`config.mk`:
```
export PLATFORM = ihp-sg13g2
export DESIGN_NAME = sar_search_12
export DESIGN_NICKNAME = d
export VERILOG_FILES = /design/src/rtl/sar_search_12_pkg.sv /design/src/rtl/sar_search_12.sv
export SDC_FILE = /design/constraint.sdc
export NUM_CORES = 1
export LEC_CHECK = 0
export ABC_CLOCK_PERIOD_IN_PS = 2420
export BUFFER_PORTS_ARGS = -buffer_cell sg13g2_buf_2
export CORE_UTILIZATION = 50
export CTS_BUF_LIST = sg13g2_buf_16
export DETAILED_ROUTE_END_ITERATION = 10
export HOLD_SLACK_MARGIN = 0.1
export PLACE_DENSITY_LB_ADDON = 0.12
export SETUP_SLACK_MARGIN = 0.05
export SYNTH_ARGS = -nofsm -noshare
export SYNTH_HDL_FRONTEND = slang
export SYNTH_SLANG_ARGS = --single-unit
```
`constraint.sdc`:
```
create_clock -name clk -period 2.42 [get_ports clk]
set_input_delay 0.484 -clock clk [delete_from_list [all_inputs] [get_ports clk]]
set_output_delay 0.484 -clock clk [all_outputs]
set_load 0.005 [all_outputs]
```
`src/rtl/sar_search_12_pkg.sv`:
```
// Shared types and encodings for the successive-approximation search controller.
// Verdict codes follow the comparator's {L,E,G} output ordering.
package sar_search_12_pkg;

  localparam int unsigned SAR_WIDTH = 12;

  typedef enum logic [1:0] {
    S_IDLE = 2'd0,
    S_WAIT = 2'd1,
    S_EVAL = 2'd2,
    S_DONE = 2'd3
  } sar_state_t;

  localparam logic [2:0] VERDICT_L = 3'b100;
  localparam logic [2:0] VERDICT_E = 3'b010;
  localparam logic [2:0] VERDICT_G = 3'b001;

endpackage

```
`src/rtl/sar_search_12.sv`:
```
// Successive-approximation search: drives trial onto a comparator's B operand
// and recovers its A operand MSB first from the E/G/L verdicts.
module sar_search_12
  import sar_search_12_pkg::*;
#(
  parameter int unsigned WIDTH  = SAR_WIDTH,
  parameter int unsigned SETTLE = 0
) (
  input  logic             clk,
  input  logic             rst_n,
  input  logic             start,
  input  logic             cmp_e,
  input  logic             cmp_g,
  input  logic             cmp_l,
  output logic [WIDTH-1:0] trial,
  output logic             cmp_cin,
  output logic             busy,
  output logic             done,
  output logic [WIDTH-1:0] result,
  output logic             err
);

  localparam int unsigned IDXW = (WIDTH > 1) ? $clog2(WIDTH) : 1;
  localparam logic [IDXW-1:0] IDX_TOP = IDXW'(WIDTH - 1);
  localparam logic [3:0] SETTLE_LAST = (SETTLE > 0) ? 4'(SETTLE - 1) : '0;
  localparam sar_state_t S_NEXT_BIT = (SETTLE > 0) ? S_WAIT : S_EVAL;
  localparam logic [WIDTH-1:0] TRIAL_MSB = {1'b1, {(WIDTH-1){1'b0}}};
  localparam logic [WIDTH-1:0] ONE = {{(WIDTH-1){1'b0}}, 1'b1};

  sar_state_t       r_state;
  sar_state_t       w_state_nxt;
  logic [WIDTH-1:0] r_trial;
  logic [WIDTH-1:0] w_trial_nxt;
  logic [WIDTH-1:0] r_result;
  logic [WIDTH-1:0] w_result_nxt;
  logic [IDXW-1:0]  r_idx;
  logic [IDXW-1:0]  w_idx_nxt;
  logic [3:0]       r_settle;
  logic [3:0]       w_settle_nxt;
  logic             r_err;
  logic             w_err_nxt;
  logic             r_busy;
  logic             r_done;

  logic [2:0]       w_verdict;
  logic [WIDTH-1:0] w_bit;
  logic [WIDTH-1:0] w_bit_lo;
  logic [WIDTH-1:0] w_decided;

  assign w_verdict = {cmp_l, cmp_e, cmp_g};
  assign w_bit     = ONE << r_idx;
  assign w_bit_lo  = w_bit >> 1;
  // L means the trial overshot A, so the bit under test is dropped.
  assign w_decided = (w_verdict == VERDICT_L) ? (r_trial & ~w_bit) : r_trial;

  always_ff @(posedge clk or negedge rst_n) begin
    if (!rst_n) begin
      r_state  <= S_IDLE;
      r_trial  <= '0;
      r_result <= '0;
      r_idx    <= IDX_TOP;
      r_settle <= '0;
      r_err    <= 1'b0;
      r_busy   <= 1'b0;
      r_done   <= 1'b0;
    end else begin
      r_state  <= w_state_nxt;
      r_trial  <= w_trial_nxt;
      r_result <= w_result_nxt;
      r_idx    <= w_idx_nxt;
      r_settle <= w_settle_nxt;
      r_err    <= w_err_nxt;
      r_busy   <= (w_state_nxt == S_WAIT) || (w_state_nxt == S_EVAL);
      r_done   <= (w_state_nxt == S_DONE);
    end
  end

  always_comb begin
    w_state_nxt  = r_state;
    w_trial_nxt  = r_trial;
    w_result_nxt = r_result;
    w_idx_nxt    = r_idx;
    w_settle_nxt = r_settle;
    w_err_nxt    = r_err;
    unique case (r_state)
      S_IDLE: begin
        if (start) begin
          w_state_nxt  = S_NEXT_BIT;
          w_trial_nxt  = TRIAL_MSB;
          w_idx_nxt    = IDX_TOP;
          w_settle_nxt = '0;
          w_err_nxt    = 1'b0;
        end
      end
      S_WAIT: begin
        if (r_settle == SETTLE_LAST) begin
          w_settle_nxt = '0;
          w_state_nxt  = S_EVAL;
        end else begin
          w_settle_nxt = r_settle + 4'd1;
        end
      end
      S_EVAL: begin
        case (w_verdict)
          VERDICT_L, VERDICT_G: begin
            if (r_idx == '0) begin
              w_trial_nxt  = w_decided;
              w_result_nxt = w_decided;
              w_state_nxt  = S_DONE;
            end else begin
              w_trial_nxt = w_decided | w_bit_lo;
              w_idx_nxt   = r_idx - 1'b1;
              w_state_nxt = S_NEXT_BIT;
            end
          end
          VERDICT_E: begin
            w_result_nxt = r_trial;
            w_state_nxt  = S_DONE;
          end
          default: begin
            w_result_nxt = '0;
            w_err_nxt    = 1'b1;
            w_state_nxt  = S_DONE;
          end
        endcase
      end
      S_DONE: begin
        w_idx_nxt   = IDX_TOP;
        w_state_nxt = S_IDLE;
      end
      default: w_state_nxt = S_IDLE;
    endcase
  end

  assign trial   = r_trial;
  assign cmp_cin = 1'b0;
  assign busy    = r_busy;
  assign done    = r_done;
  assign result  = r_result;
  assign err     = r_err;

endmodule

```
After elaboration in Yosys (flattened, before gate mapping)
Cells that the tools add are included.

word-level totals
  bits in registers = 37
  bits in latches = 0
  RAM bits = 0
  ROM bits = 0
  bits of input ports = 6
  memories = 0

operators by class
  add/sub/neg operators = 2
  multipliers = 0
  divide/modulo/power cells = 0
  $lt $le $gt $ge = 0
  equal/unequal tests = 14
  shifts and indexed selects = 1
  multiplexer cells = 22
  bitwise gates (word level) = 3
  reductions and logical operators = 14

operator list
  cell                                                                    number
  12-bit 2-to-1 mux                                                       5
  12-bit one-hot mux with 2 select lines                                  2
  4-bit 2-to-1 mux                                                        5
  12-bit AND                                                              1
  12-bit inverter                                                         1
  12-bit by 11-bit bitwise OR with 12-bit output                          1
  4-bit one-hot mux with 3 select lines                                   1
  1-bit by 4-bit << shifter with 12-bit output (first input constant)     1
  2-bit inequality test (second input constant)                           5
  2-bit equality test (second input constant)                             4
  4-bit logical NOT                                                       2
  2-bit one-hot mux with 4 select lines                                   1
  4-bit one-hot mux with 2 select lines                                   1
  2-bit 2-to-1 mux                                                        3
  3-bit AND reduction                                                     2
  4-bit by 1-bit adder with 4-bit output (second input constant)          1
  2-bit by 1-bit equality test with 1-bit output (second input constant)  2
  2-bit AND reduction                                                     2
  4-bit AND reduction                                                     1
  2-bit nonzero test                                                      2
  4-bit by 1-bit subtractor with 4-bit output (second input constant)     1
  3-bit by 1-bit equality test with 1-bit output (second input constant)  1
  3-bit by 2-bit equality test with 1-bit output (second input constant)  1
  3-bit equality test (second input constant)                             1
  other kinds (7)                                                         9

Logic depth before layout (Yosys ltp)
Gate-level depths: netlist (run 1).

  word-level depth = 8
  mapped depth = 7

Least setup slack after synthesis (run 1)
OpenSTA, ideal clock, no wires.

  kind = input-to-reg
  start = in cmp_e
  end = reg r_trial[7], in the netlist trial[7]
  library setup time = 138 ps
  data arrival time = 1087 ps
  setup slack = 1195 ps
  stages on the path = 6
  buffers on the path = 2
  cell sequence = buf_4 -> inv_1 -> and3_1 -> buf_8 -> nand3_1 -> a221oi_1

between the ends
  word-level cells in the longest chain between the ends = 6
  elaborated cells between the ends (all ways) = 10
  classes of those cells = 3 x eq/ne; 4 x mux; 1 x bitwise; 2 x reduce/logical

ends and longest elaborated chain
  element                                         line                                       text
  start: declaration                              sar_search_12.sv:12                        input logic cmp_e,
  3-bit equality test                             sar_search_12.sv:54, sar_search_12.sv:104
  12-bit 2-to-1 mux                               sar_search_12.sv:54                        assign w_decided = (w_verdict == VERDICT_L) ? (r_trial & ~w_bit) : r_trial;
  12-bit by 11-bit bitwise OR with 12-bit output  sar_search_12.sv:111                       w_trial_nxt = w_decided | w_bit_lo;
  12-bit 2-to-1 mux                               sar_search_12.sv:106                       if (r_idx == '0) begin
  12-bit 2-to-1 mux                               sar_search_12.sv:104                       case (w_verdict)
  12-bit one-hot mux with 2 select lines          sar_search_12.sv:85                        unique case (r_state)
  end signal: assignment                          sar_search_12.sv:68                        r_trial <= w_trial_nxt;
  end: declaration                                sar_search_12.sv:32                        logic [WIDTH-1:0] r_trial;

Several ways; a longest one is shown, not always the timed one. The select of a mux whose other input is x is not followed.
A chain may end at the register's enable or synchronous reset.

Worst setup path in the final report (run 1)
  start = in cmp_g
  end = reg r_idx[0]

between the ends
  word-level cells in the longest chain between the ends = 4
  elaborated cells between the ends (all ways) = 5
  classes of those cells = 3 x eq/ne; 2 x reduce/logical

ends and longest elaborated chain
  element                                                                                line                  text
  start: declaration                                                                     sar_search_12.sv:13   input logic cmp_g,
  3-bit equality test or 3-bit by 1-bit equality test with 1-bit output (tied branches)  sar_search_12.sv:104
  2-bit OR reduction *                                                                   sar_search_12.sv:104
  2-bit inequality test (no line) *                                                      -
  4-bit AND reduction (no line) *                                                        -
  end signal: assignment                                                                 sar_search_12.sv:70   r_idx <= w_idx_nxt;
  end: declaration                                                                       sar_search_12.sv:36   logic [IDXW-1:0] r_idx;

Mark *: on every way between the ends. The rest lies on a longest branch, timed or not.

==> run_results.csv, run 1 <==
group,metric,value,unit
timing,rsz0062_at_grt,"false",
timing,tns,0,ns
setup_path,slowest_stage,"a221oi_1",
yosys,syn_avg_cell_area,15.9,sq um
floorplan,rows,22,
floorplan,nWellTaps,0,
grt,antenna_found_initial,0,
cts,postCtsSetupBuffers,0,
setup_path,end_kind,"register",
layout,fin_nets,290,
timing,finalCritPeriodShare,64.8,%
yosys,synth_ff_type,"dfrbpq_1",
place,io_buffers,32,
flow_run,maxCapViolations,0,
floorplan,die_y,122,um
setup_path,reg2reg_to,"r_idx[0]$_DFFE_PN1P_",
timing,clock_skew,0.00196,ns
min_path,hp-start,"result[6]$_DFFE_PN0P_",
drt,vias_per_cell,6.45,
timing,hold_viol,0,
timing,fin_crit,1.57,ns
drt,wl_metal3,3280,um
yosys,synth_seq_cells,37,
floorplan,coreArea,0.00719,sq mm
grt,grt_max_degree,9,
grt,metal2_usage,18.1,%
pwr,powerDensity,511,mW/mm^2
setup_path,cp_max_fo,8,
drt,via_count,1839,
layout,post-route-util,61.6,%
grt,grt_pass1_wl,11800,um
pwr,p_leak,195,nW
layout,final_layout_size_suffix_gt1_share,16.8,%
cts,cts_resized,0,
drt,dr.pass1.iters,4,
min_path,worst_hold_path_type,"register to register",
timing,holdWs,0.290,ns
cts,cts_tree,"done",
cts,clockBufferDepth,2,
grt,grt_use_metal3,11.8,%
grt,busiest_layer,"Metal2",
cts,clk_pin_slew,0.02,ns
drt,wl_metal4,172,um
drt,drt_iter0_drc,177,
grt,use_metal4,0,%
yosys,yosysWarnings,1,
yosys,synth-seq-area-share,48.2,%
floorplan,fp.dieArea,0.0148,sq mm
yosys,yosysTopAreaCell,"dfrbpq_1",
pwr,ir_worst_vdd,5.88,mV
yosys,synth_top_area_share,48.2,%
yosys,synth_common_cells,"dfrbpq_1 (37), o21ai_1 (37), nand2_1 (26)",
floorplan,chipWidth,122,um
drt,wirelength_metal2,3810,um
outcome,status,"completed",
setup_path,cp.required,2.45,ns
timing,setup_violations,0,
yosys,ys_types,31,
drt,post_drt_wl_per_cell,25.5,um
place,dp_hpwl,5520,um
cts,clkLatencyLatePin,0.16,ns
setup_path,regToRegSetupSlack,1.00,ns
timing,drv_fanout,0,
setup_path,cp_slowest_stage_delay,0.44,ns
timing,report.final.slew_viol_count,0,
setup_path,crit_buf_inv,2,
cts,clkSinkCount,37,
setup_path,crit_path_start_kind,"input pin",
cts,htreeDepth,3,
layout,diodes,0,
setup_path,crit_type,"input pin to register",
yosys,synth_top_cells_by_area,"dfrbpq_1 (48%), o21ai_1 (8.9%), nand2_1 (5.0%), a21oi_1 (4.1%), nand3b_1 (4.1%)",
yosys,syn_nets,242,
cts,hold_buffers,0,
layout,area_growth,17.8,%
drt,drtAntennaViolNets,0,
timing,tightestPinTransition,0.494,ns
timing,fmaxAchievable,0.638,GHz
place,place.gp.congestion,0.467,
cts,cts_buffers,9,
setup_path,path_delay_family,"compound AO/OA/AOI/OAI gates",
setup_path,crit_chain,"buf_2 -> nand2b_2 -> a221oi_1 -> buf_1 -> nand2b_1 -> a22oi_1",
grt,track_usage,7.31,%
min_path,hold_end,"result[6]$_DFFE_PN0P_",
cts,cts_root_buf,"buf_16",
grt,grt_overflow,0,
setup_path,cp.arrival,1.60,ns
drt,drc,0,
floorplan,start_util,52.3,%
setup_path,r2r_cells,5,
drt,wirelength,7270,um
setup_path,r2r-start,"r_idx[0]$_DFFE_PN1P_",
yosys,synth_area,0.00376,sq mm
yosys,synthCells,236,
min_path,hold_depth,2,
floorplan,io-pin-count,34,
grt,grt_pass1_vias,1883,
timing,slew_headroom,80.3,%
## where the power goes
group          switching, mW  internal, mW
registers             0.0647         0.985
clock network          0.206         0.543
logic                  0.287         0.178
## cells in the final DEF, fill, tap and decap left out
| cell | count |
|---|---|
| inv_1 | 12 |
| tielo | 1 |
| nor2_2 | 1 |
| buf_2 | 33 |
| a22oi_1 | 9 |
| nand2b_1 | 4 |
| nand2b_2 | 3 |
| nor2b_1 | 6 |
| and4_1 | 1 |
| o21ai_1 | 37 |
| nand4_1 | 4 |
| and2_1 | 5 |
| xnor2_1 | 1 |
| nor4_1 | 4 |
| a21oi_1 | 17 |
| buf_16 | 9 |
| xor2_1 | 1 |
| buf_1 | 22 |
| nor2b_2 | 2 |
| nand3_1 | 13 |
| and3_1 | 2 |
| mux2_1 | 3 |
| or2_1 | 4 |
| a221oi_1 | 5 |
| a21o_1 | 2 |
| nor2_1 | 7 |
| nor3_1 | 2 |
| dfrbpq_1 | 37 |
| nand3b_1 | 12 |
| nand2_1 | 26 |
## tightest hold or removal path, stage by stage (launching register included)
cell	delay [ns]
dfrbpq_1	0.18
o21ai_1	0.04
o21ai_1	0.04
## registers in the layout, indices dropped and copies added (netlist names)
name and count:
trial 12, done 1, result 12, busy 1, r_state 2, err 1, r_settle 4, r_idx 4
## stage by stage
stage | setup slack (ns) | cells | instance area, sq um | power [mW]
3_5_place_dp | 0.681 | 273 | 4000 | 1.51
6_report | 0.852 | 285 | 4430 | 2.26
3_3_place_gp | 0.726 | 273 | 4000 | 1.51
4_1_cts | 0.857 | 285 | 4430 | 2.27
5_1_grt | 0.725 | 285 | 4430 | 2.37
2_1_floorplan | 1.19 | 236 | 3760 | 1.39
## final cells by class
cell class / instances / area, sq um
Clock buffer: 9 / 408
Clock inverter: 3 / 16.3
Fill cell: 398 / 2760
Inverter: 9 / 49.0
Multi-Input combinational cell: 171 / 1680
Sequential cell: 37 / 1810
Tie cell: 1 / 7.26
Timing Repair Buffer: 55 / 459
## how the worst max path moves through the flow
stage | cells past startpoint | from | endpoint | slack (ns)
6_report | 6 | cmp_g | r_idx[0]$_DFFE_PN1P_ | 0.85
2_1_floorplan | 6 | cmp_e | trial[7]$_DFFE_PN0P_ | 1.19
4_1_cts | 6 | cmp_g | r_idx[0]$_DFFE_PN1P_ | 0.86
3_3_place_gp | 6 | cmp_g | result[11]$_DFFE_PN0P_ | 0.73
3_5_place_dp | 6 | cmp_g | r_idx[0]$_DFFE_PN1P_ | 0.68
5_1_grt | 6 | cmp_g | r_idx[0]$_DFFE_PN1P_ | 0.73
## per-layer routing
metal,vias up,part of all wire [%]
Metal3,37,45
Metal5,-,0
Metal1,962,-
Metal2,840,52
Metal4,0,2.4
## logic make-up (layout without fill, tap and decap cells)
logic type | count (synthesis) | in the layout | synth area share, %
xor+xnor | 2 | 2 | 0.772
flops | 37 | 37 | 48.2
mux | 3 | 3 | 1.45
compound gates | 70 | 70 | 18.2
simple gates | 96 | 96 | 24.1
other cells | 1 | 1 | 0.193
buf+inv | 27 | 76 | 7.00
No activity file was read; power rests on OpenSTA's default activity.
==> run 2: changes to the inputs <==
Settings changed: ABC_AREA from default to 1, ABC_CLOCK_PERIOD_IN_PS 2420 to 1310.
Clock period 2.42 ns to 1.31 ns, I/O delays scaled along.
==> run 2 against run 1 <==
Against the previous run: die area rose by 2.4%; area after synthesis is 3.4% higher; clock power up 84%; combinational power grew 86%; synthesized cell count rose by 22%; worst setup slack got worse by 0.63 ns; final area rose by 4.1%; sequential cell count is the same; largest cell class unchanged; largest power group unchanged; highest routed layer unchanged.
==> run_results.csv, run 2 <==
group,metric,value,unit
outcome,status,"completed",
drt,drt_iter0_drc,90,
yosys,yosysWarnings,1,
layout,final_layout_size_suffix_gt1_share,21.2,%
drt,dr.pass1.iters,5,
pwr,p_leak,194,nW
layout,fin_nets,345,
timing,finalCritPeriodShare,82.8,%
yosys,synth_top_cells_by_area,"dfrbpq_1 (47%), nand2_1 (22%), nor3_1 (4.2%), nand2_2 (3.9%), inv_1 (3.6%)",
grt,grt_pass1_wl,10900,um
timing,tightestPinTransition,0.235,ns
cts,clockBufferDepth,2,
setup_path,crit_chain,"nand2_2 -> nor3_2 -> nor2_2 -> buf_1 -> nor3_1 -> nand2_1 -> nand2_2",
timing,setup_ws,0.225,ns
drt,vias_per_cell,5.50,
setup_path,slowest_stage,"dfrbpq_1",
floorplan,fp.dieArea,0.0152,sq mm
setup_path,cpMostUsedCell,"nand2_2",
yosys,synth_ff_type,"dfrbpq_1",
layout,final_cell_mix,"nand2_1 (120), dfrbpq_1 (37), buf_2 (35)",
setup_path,crit_type,"register to register",
layout,regArea,0.00181,sq mm
layout,fill_cells,394,
drt,via_count,1871,
drt,drc,0,
timing,tns,0,ns
timing,report.final.slew_viol_count,0,
place,io_buffers,32,
min_path,worst_hold_path_type,"register to register",
setup_path,cp.arrival,1.13,ns
floorplan,chipWidth,123,um
layout,area_growth,18.6,%
setup_path,cp_max_fo,8,
floorplan,die_y,123,um
yosys,syn_avg_cell_area,13.5,sq um
timing,fin_crit,1.09,ns
pwr,p_sw,1.03,mW
place,place_area,0.00419,sq mm
place,dp_cells,328,
timing,slew_headroom,90.6,%
cts,htreeDepth,3,
layout,multiInputGateArea,0.00173,sq mm
floorplan,start_util,53.2,%
cts,hold_buffers,0,
pwr,ir_worst_vdd,8.45,mV
grt,grt_max_degree,9,
pwr,powerDensity,927,mW/mm^2
yosys,synth_top_area_share,46.6,%
cts,clkLatencyLatePin,0.16,ns
yosys,yosysTopAreaCell,"dfrbpq_1",
cts,cts_resized,0,
yosys,syn_nets,293,
pwr,seqPwrFrac,47.3,%
timing,fmaxAchievable,0.921,GHz
timing,rsz0062_at_grt,"false",
cts,clk_pin_slew,0.02,ns
layout,diodes,0,
pwr,p_int,3.24,mW
yosys,synthCells,287,
grt,antenna_found_initial,0,
cts,cts_tree,"done",
setup_path,cp.required,1.36,ns
yosys,ys_types,26,
layout,stdcell_count,340,
setup_path,crit_buf_inv,1,
setup_path,crit_path_start_kind,"register",
drt,wirelength,6910,um
timing,clock_skew,0.00529,ns
floorplan,nWellTaps,0,
place,place.gp.congestion,0.474,
cts,postCtsSetupBuffers,0,
setup_path,path_delay_family,"simple AND/OR/NAND/NOR gates",
grt,grt_pass1_vias,1909,
grt,grt_overflow,0,
layout,finalInstanceArea,0.00461,sq mm
timing,hold_viol,0,
yosys,synth-seq-area-share,46.6,%
drt,drtAntennaViolNets,0,
pwr,p_clk_share,32.4,%
layout,mostFrequentLayoutCell,"nand2_1",
yosys,synth_seq_cells,37,
floorplan,rows,22,
setup_path,end_kind,"register",
cts,cts_buffers,9,
pwr,p_comb_share,20.3,%
cts,cts_root_buf,"buf_16",
setup_path,cp_slowest_stage_delay,0.25,ns
cts,clkSinkCount,37,
place,dp_hpwl,5270,um
timing,drv_fanout,0,
yosys,synth.most_common_cell,"nand2_1",
floorplan,io-pin-count,34,
yosys,synth_common_cells,"nand2_1 (120), dfrbpq_1 (37), inv_1 (26)",
place,dp_slack,0.127,ns
floorplan,coreArea,0.00730,sq mm
timing,setup_violations,0,
flow_run,maxCapViolations,0,
yosys,synth_area,0.00389,sq mm
pwr,switching_share,24.2,%
drt,post_drt_wl_per_cell,20.3,um
grt,track_usage,6.45,%
## run 2: power groups by stage
stage,Sequential (mW),Clock [mW],Combinational [mW]
global route,2.05,1.45,0.966
detailed placement,2.03,0,0.868
CTS,2.02,1.41,0.877
global placement,2.03,0,0.860
finish,2.02,1.38,0.867
floorplan,2.01,0,0.601
## run 2: stage by stage
step | utilization [%] | power, mW | hold WS (ns)
3_5_place_dp | 57.3 | 2.90 | 0.279
3_3_place_gp | 57.3 | 2.89 | 0.281
4_1_cts | 63.1 | 4.31 | 0.285
5_1_grt | 63.1 | 4.47 | 0.294
2_1_floorplan | - | 2.61 | 0.261
6_report | 63.1 | 4.28 | 0.284
## run 2: path summary, 6_finish.rpt
| check | slack, ns | cells past startpoint | from | to |
|---|---|---|---|---|
| min | 0.28 | 1 | r_settle[3]$_DFFE_PN0P_ | r_settle[3]$_DFFE_PN0P_ |
| min reg2reg | 0.28 | 1 | r_settle[3]$_DFFE_PN0P_ | r_settle[3]$_DFFE_PN0P_ |
| max reg2reg | 0.22 | 7 | r_idx[1]$_DFFE_PN1P_ | result[10]$_DFFE_PN0P_ |
| max | 0.22 | 7 | r_idx[1]$_DFFE_PN1P_ | result[10]$_DFFE_PN0P_ |
| min in group asynchronous | 0.35 | 1 | rst_n | trial[8]$_DFFE_PN0P_ |
| max in group asynchronous | 0.65 | 2 | rst_n | trial[2]$_DFFE_PN0P_ |
## run 2: layout make-up
class	instances	share of cell area, %
multi-input cells	208	37.6
clock buffers	9	8.85
repair buffers	51	9.76
tie cells	1	0.157
inverters	31	3.94
flip-flops and latches	37	39.3
clock inverters	3	0.354
## run 2: logic make-up after synthesis
logic type      synth area share, %
simple gates                   40.1
buf+inv                        8.59
flops                          46.6
compound gates                 3.73
xor+xnor                      0.747
other cells                   0.187
## run 2: per-layer routing
layer	vias up	global-route usage, %	wire length [um]
Metal4	0	0	98
Metal2	835	14.8	3380
Metal3	15	11.4	3430
Metal5	-	0	0
Metal1	1021	-	-
==> run 3: changes to the inputs <==
Settings changed: ABC_AREA 1 to 0, ABC_CLOCK_PERIOD_IN_PS 1310 to 1000.
Clock period 1.31 ns to 1 ns, I/O delays scaled along.
==> run 3 against run 2 <==
Against the previous run: power is 34% higher; sequential share of layout area shrank 2.6 points; combinational power rose by 67%; worst hold slack worse by 0.012 ns; clock skew fell by 0.0041 ns; sequential power is 24% higher; sequential cell count stayed put; count of clock-buffer cells in the layout is the same; core utilization up 5.8 points; via count increased by 5.8%; global-route usage is 0.73 points higher; register-to-register slack got worse by 0.22 ns; critical path type unchanged.
==> run_results.csv, run 3 (same netlist as run 1, synthesis figures left out) <==
group,metric,value,unit
pwr,p_clk_share,31.1,%
setup_path,cp_max_fo,7,
timing,hold_viol,0,
pwr,p_sw,1.38,mW
cts,cts_root_buf,"buf_16",
grt,grt_use_metal3,11.6,%
timing,finalCritPeriodShare,99.6,%
pwr,powerDensity,1160,mW/mm^2
floorplan,rows,22,
layout,diodes,0,
timing,report.final.slew_viol_count,0,
timing,setup_violations,0,
drt,drt_iter0_drc,115,
cts,cts_tree,"done",
drt,wirelength,7650,um
floorplan,coreArea,0.00719,sq mm
grt,metal2_usage,17.8,%
drt,drc,0,
layout,mostFrequentLayoutCell,"buf_2",
floorplan,io-pin-count,34,
floorplan,fp.dieArea,0.0148,sq mm
timing,drv_fanout,0,
setup_path,crit_type,"register to register",
grt,antenna_found_initial,0,
cts,cts_buffers,9,
setup_path,end_kind,"register",
pwr,seqPwrFrac,43.7,%
cts,clockBufferDepth,2,
pwr,switching_share,24.1,%
outcome,status,"completed",
grt,use_metal4,0,%
drt,vias_per_cell,6.05,
cts,clkSinkCount,37,
cts,clkLatencyLatePin,0.16,ns
setup_path,cp.arrival,1.03,ns
place,io_buffers,32,
timing,fmaxAchievable,1.00,GHz
grt,track_usage,7.18,%
timing,holdWs,0.272,ns
pwr,p_comb_share,25.2,%
timing,slew_headroom,91.4,%
grt,grt_overflow,0,
pwr,ir_worst_vdd,19.0,mV
floorplan,chipWidth,122,um
layout,area_growth,31.8,%
timing,rsz0062_at_grt,"true",
layout,fin_nets,332,
place,dp_slack,-0.125,ns
floorplan,start_util,52.3,%
drt,post_drt_wl_per_cell,23.4,um
setup_path,cp.required,1.04,ns
grt,busiest_layer,"Metal2",
setup_path,regToRegSetupSlack,0.004,ns
min_path,worst_hold_path_type,"input pin to asynchronous set/reset pin",
layout,final_cell_mix,"buf_2 (52), o21ai_1 (37), buf_1 (36)",
drt,via_count,1979,
grt,grt_pass1_wl,11700,um
layout,final_layout_size_suffix_gt1_share,27.5,%
cts,clk_pin_slew,0.02,ns
timing,tns,0,ns
timing,setup_ws,0.00448,ns
timing,tightestPinTransition,0.215,ns
drt,drtAntennaViolNets,0,
place,place.gp.congestion,0.468,
floorplan,die_y,122,um
pwr,p_leak,174,nW
pwr,p_int,4.35,mW
cts,htreeDepth,3,
setup_path,crit_path_start_kind,"register",
place,dp_hpwl,6000,um
grt,grt_pass1_vias,1957,
floorplan,nWellTaps,0,
drt,dr.pass1.iters,4,
flow_run,maxCapViolations,0,
grt,grt_max_degree,9,
timing,clock_skew,0.00116,ns
timing,fin_crit,0.996,ns
==> run 3: cell types whose count changed in the layout (fill, tap and decap cells not counted), moves of 17 or more <==
| cell | change |
|---|---|
| buf_2 | +17 |
| o21ai_1 | +30 |
| nand2_1 | -96 |
| buf_1 | +21 |
| inv_1 | -18 |
| nor3_1 | -17 |
==> run 3: per-layer routing <==
metal   share of wire, %  up-vias  wire [um]
Metal3                43       56       3290
Metal2                52      875       4000
Metal1                 -     1048          -
Metal4               4.8        0        364
Metal5                 0        -          0
==> run 3: what timing repair did <==
| action | CTS | global route |
|---|---|---|
| resized for setup | 5 | 17 |
| setup endpoints to repair | 17 | 34 |
| setup buffers | 1 | 11 |
| hold buffers | 0 | 0 |
| pin swaps | 1 | 10 |
==> run 3: through the flow <==
stage	utilization (%)	power [mW]	cells	area [sq um]
finish	68.9	5.73	327	4950
global placement	60.5	3.79	304	4350
global route	68.9	5.99	327	4950
CTS	66.8	5.63	317	4800
floorplan	-	3.36	236	3760
detailed placement	60.5	3.80	304	4350
==> run 3: power groups by stage <==
stage | sequential, mW | combinational, mW | clock (mW)
final | 2.51 | 1.45 | 1.78
after global routing | 2.53 | 1.59 | 1.87
after CTS | 2.51 | 1.32 | 1.81
after detailed placement | 2.52 | 1.28 | 0
after global placement | 2.52 | 1.27 | 0
after floorplan | 2.50 | 0.864 | 0
==> run 3: path summary, 6_finish.rpt <==
path                                       start                      end  depth (start not counted)
max reg2reg                 r_idx[1]$_DFFE_PN1P_    result[1]$_DFFE_PN0P_                          6
max in group asynchronous                  rst_n   result[11]$_DFFE_PN0P_                          2
min                                        rst_n  r_settle[3]$_DFFE_PN0P_                          1
min reg2reg                result[7]$_DFFE_PN0P_    result[7]$_DFFE_PN0P_                          2
min in group clk                           start     r_state[1]$_DFF_PN0_                          3
max                         r_idx[1]$_DFFE_PN1P_    result[1]$_DFFE_PN0P_                          6
==> run 3: worst max-delay path: stages, from the launching register on <==
cell      delay [ns]
dfrbpq_2        0.18
and2_2          0.10
a221oi_1        0.19
buf_2           0.18
buf_2           0.11
nand3b_1        0.07
o21ai_1         0.06
==> run 3: area by class of cell <==
class,count,area [sq um]
Inverter,9,50.8
Sequential cell,37,1820
Clock inverter,3,16.3
Fill cell,367,2230
Timing Repair Buffer,97,936
Multi-Input combinational cell,171,1720
Tie cell,1,7.26
Clock buffer,9,408
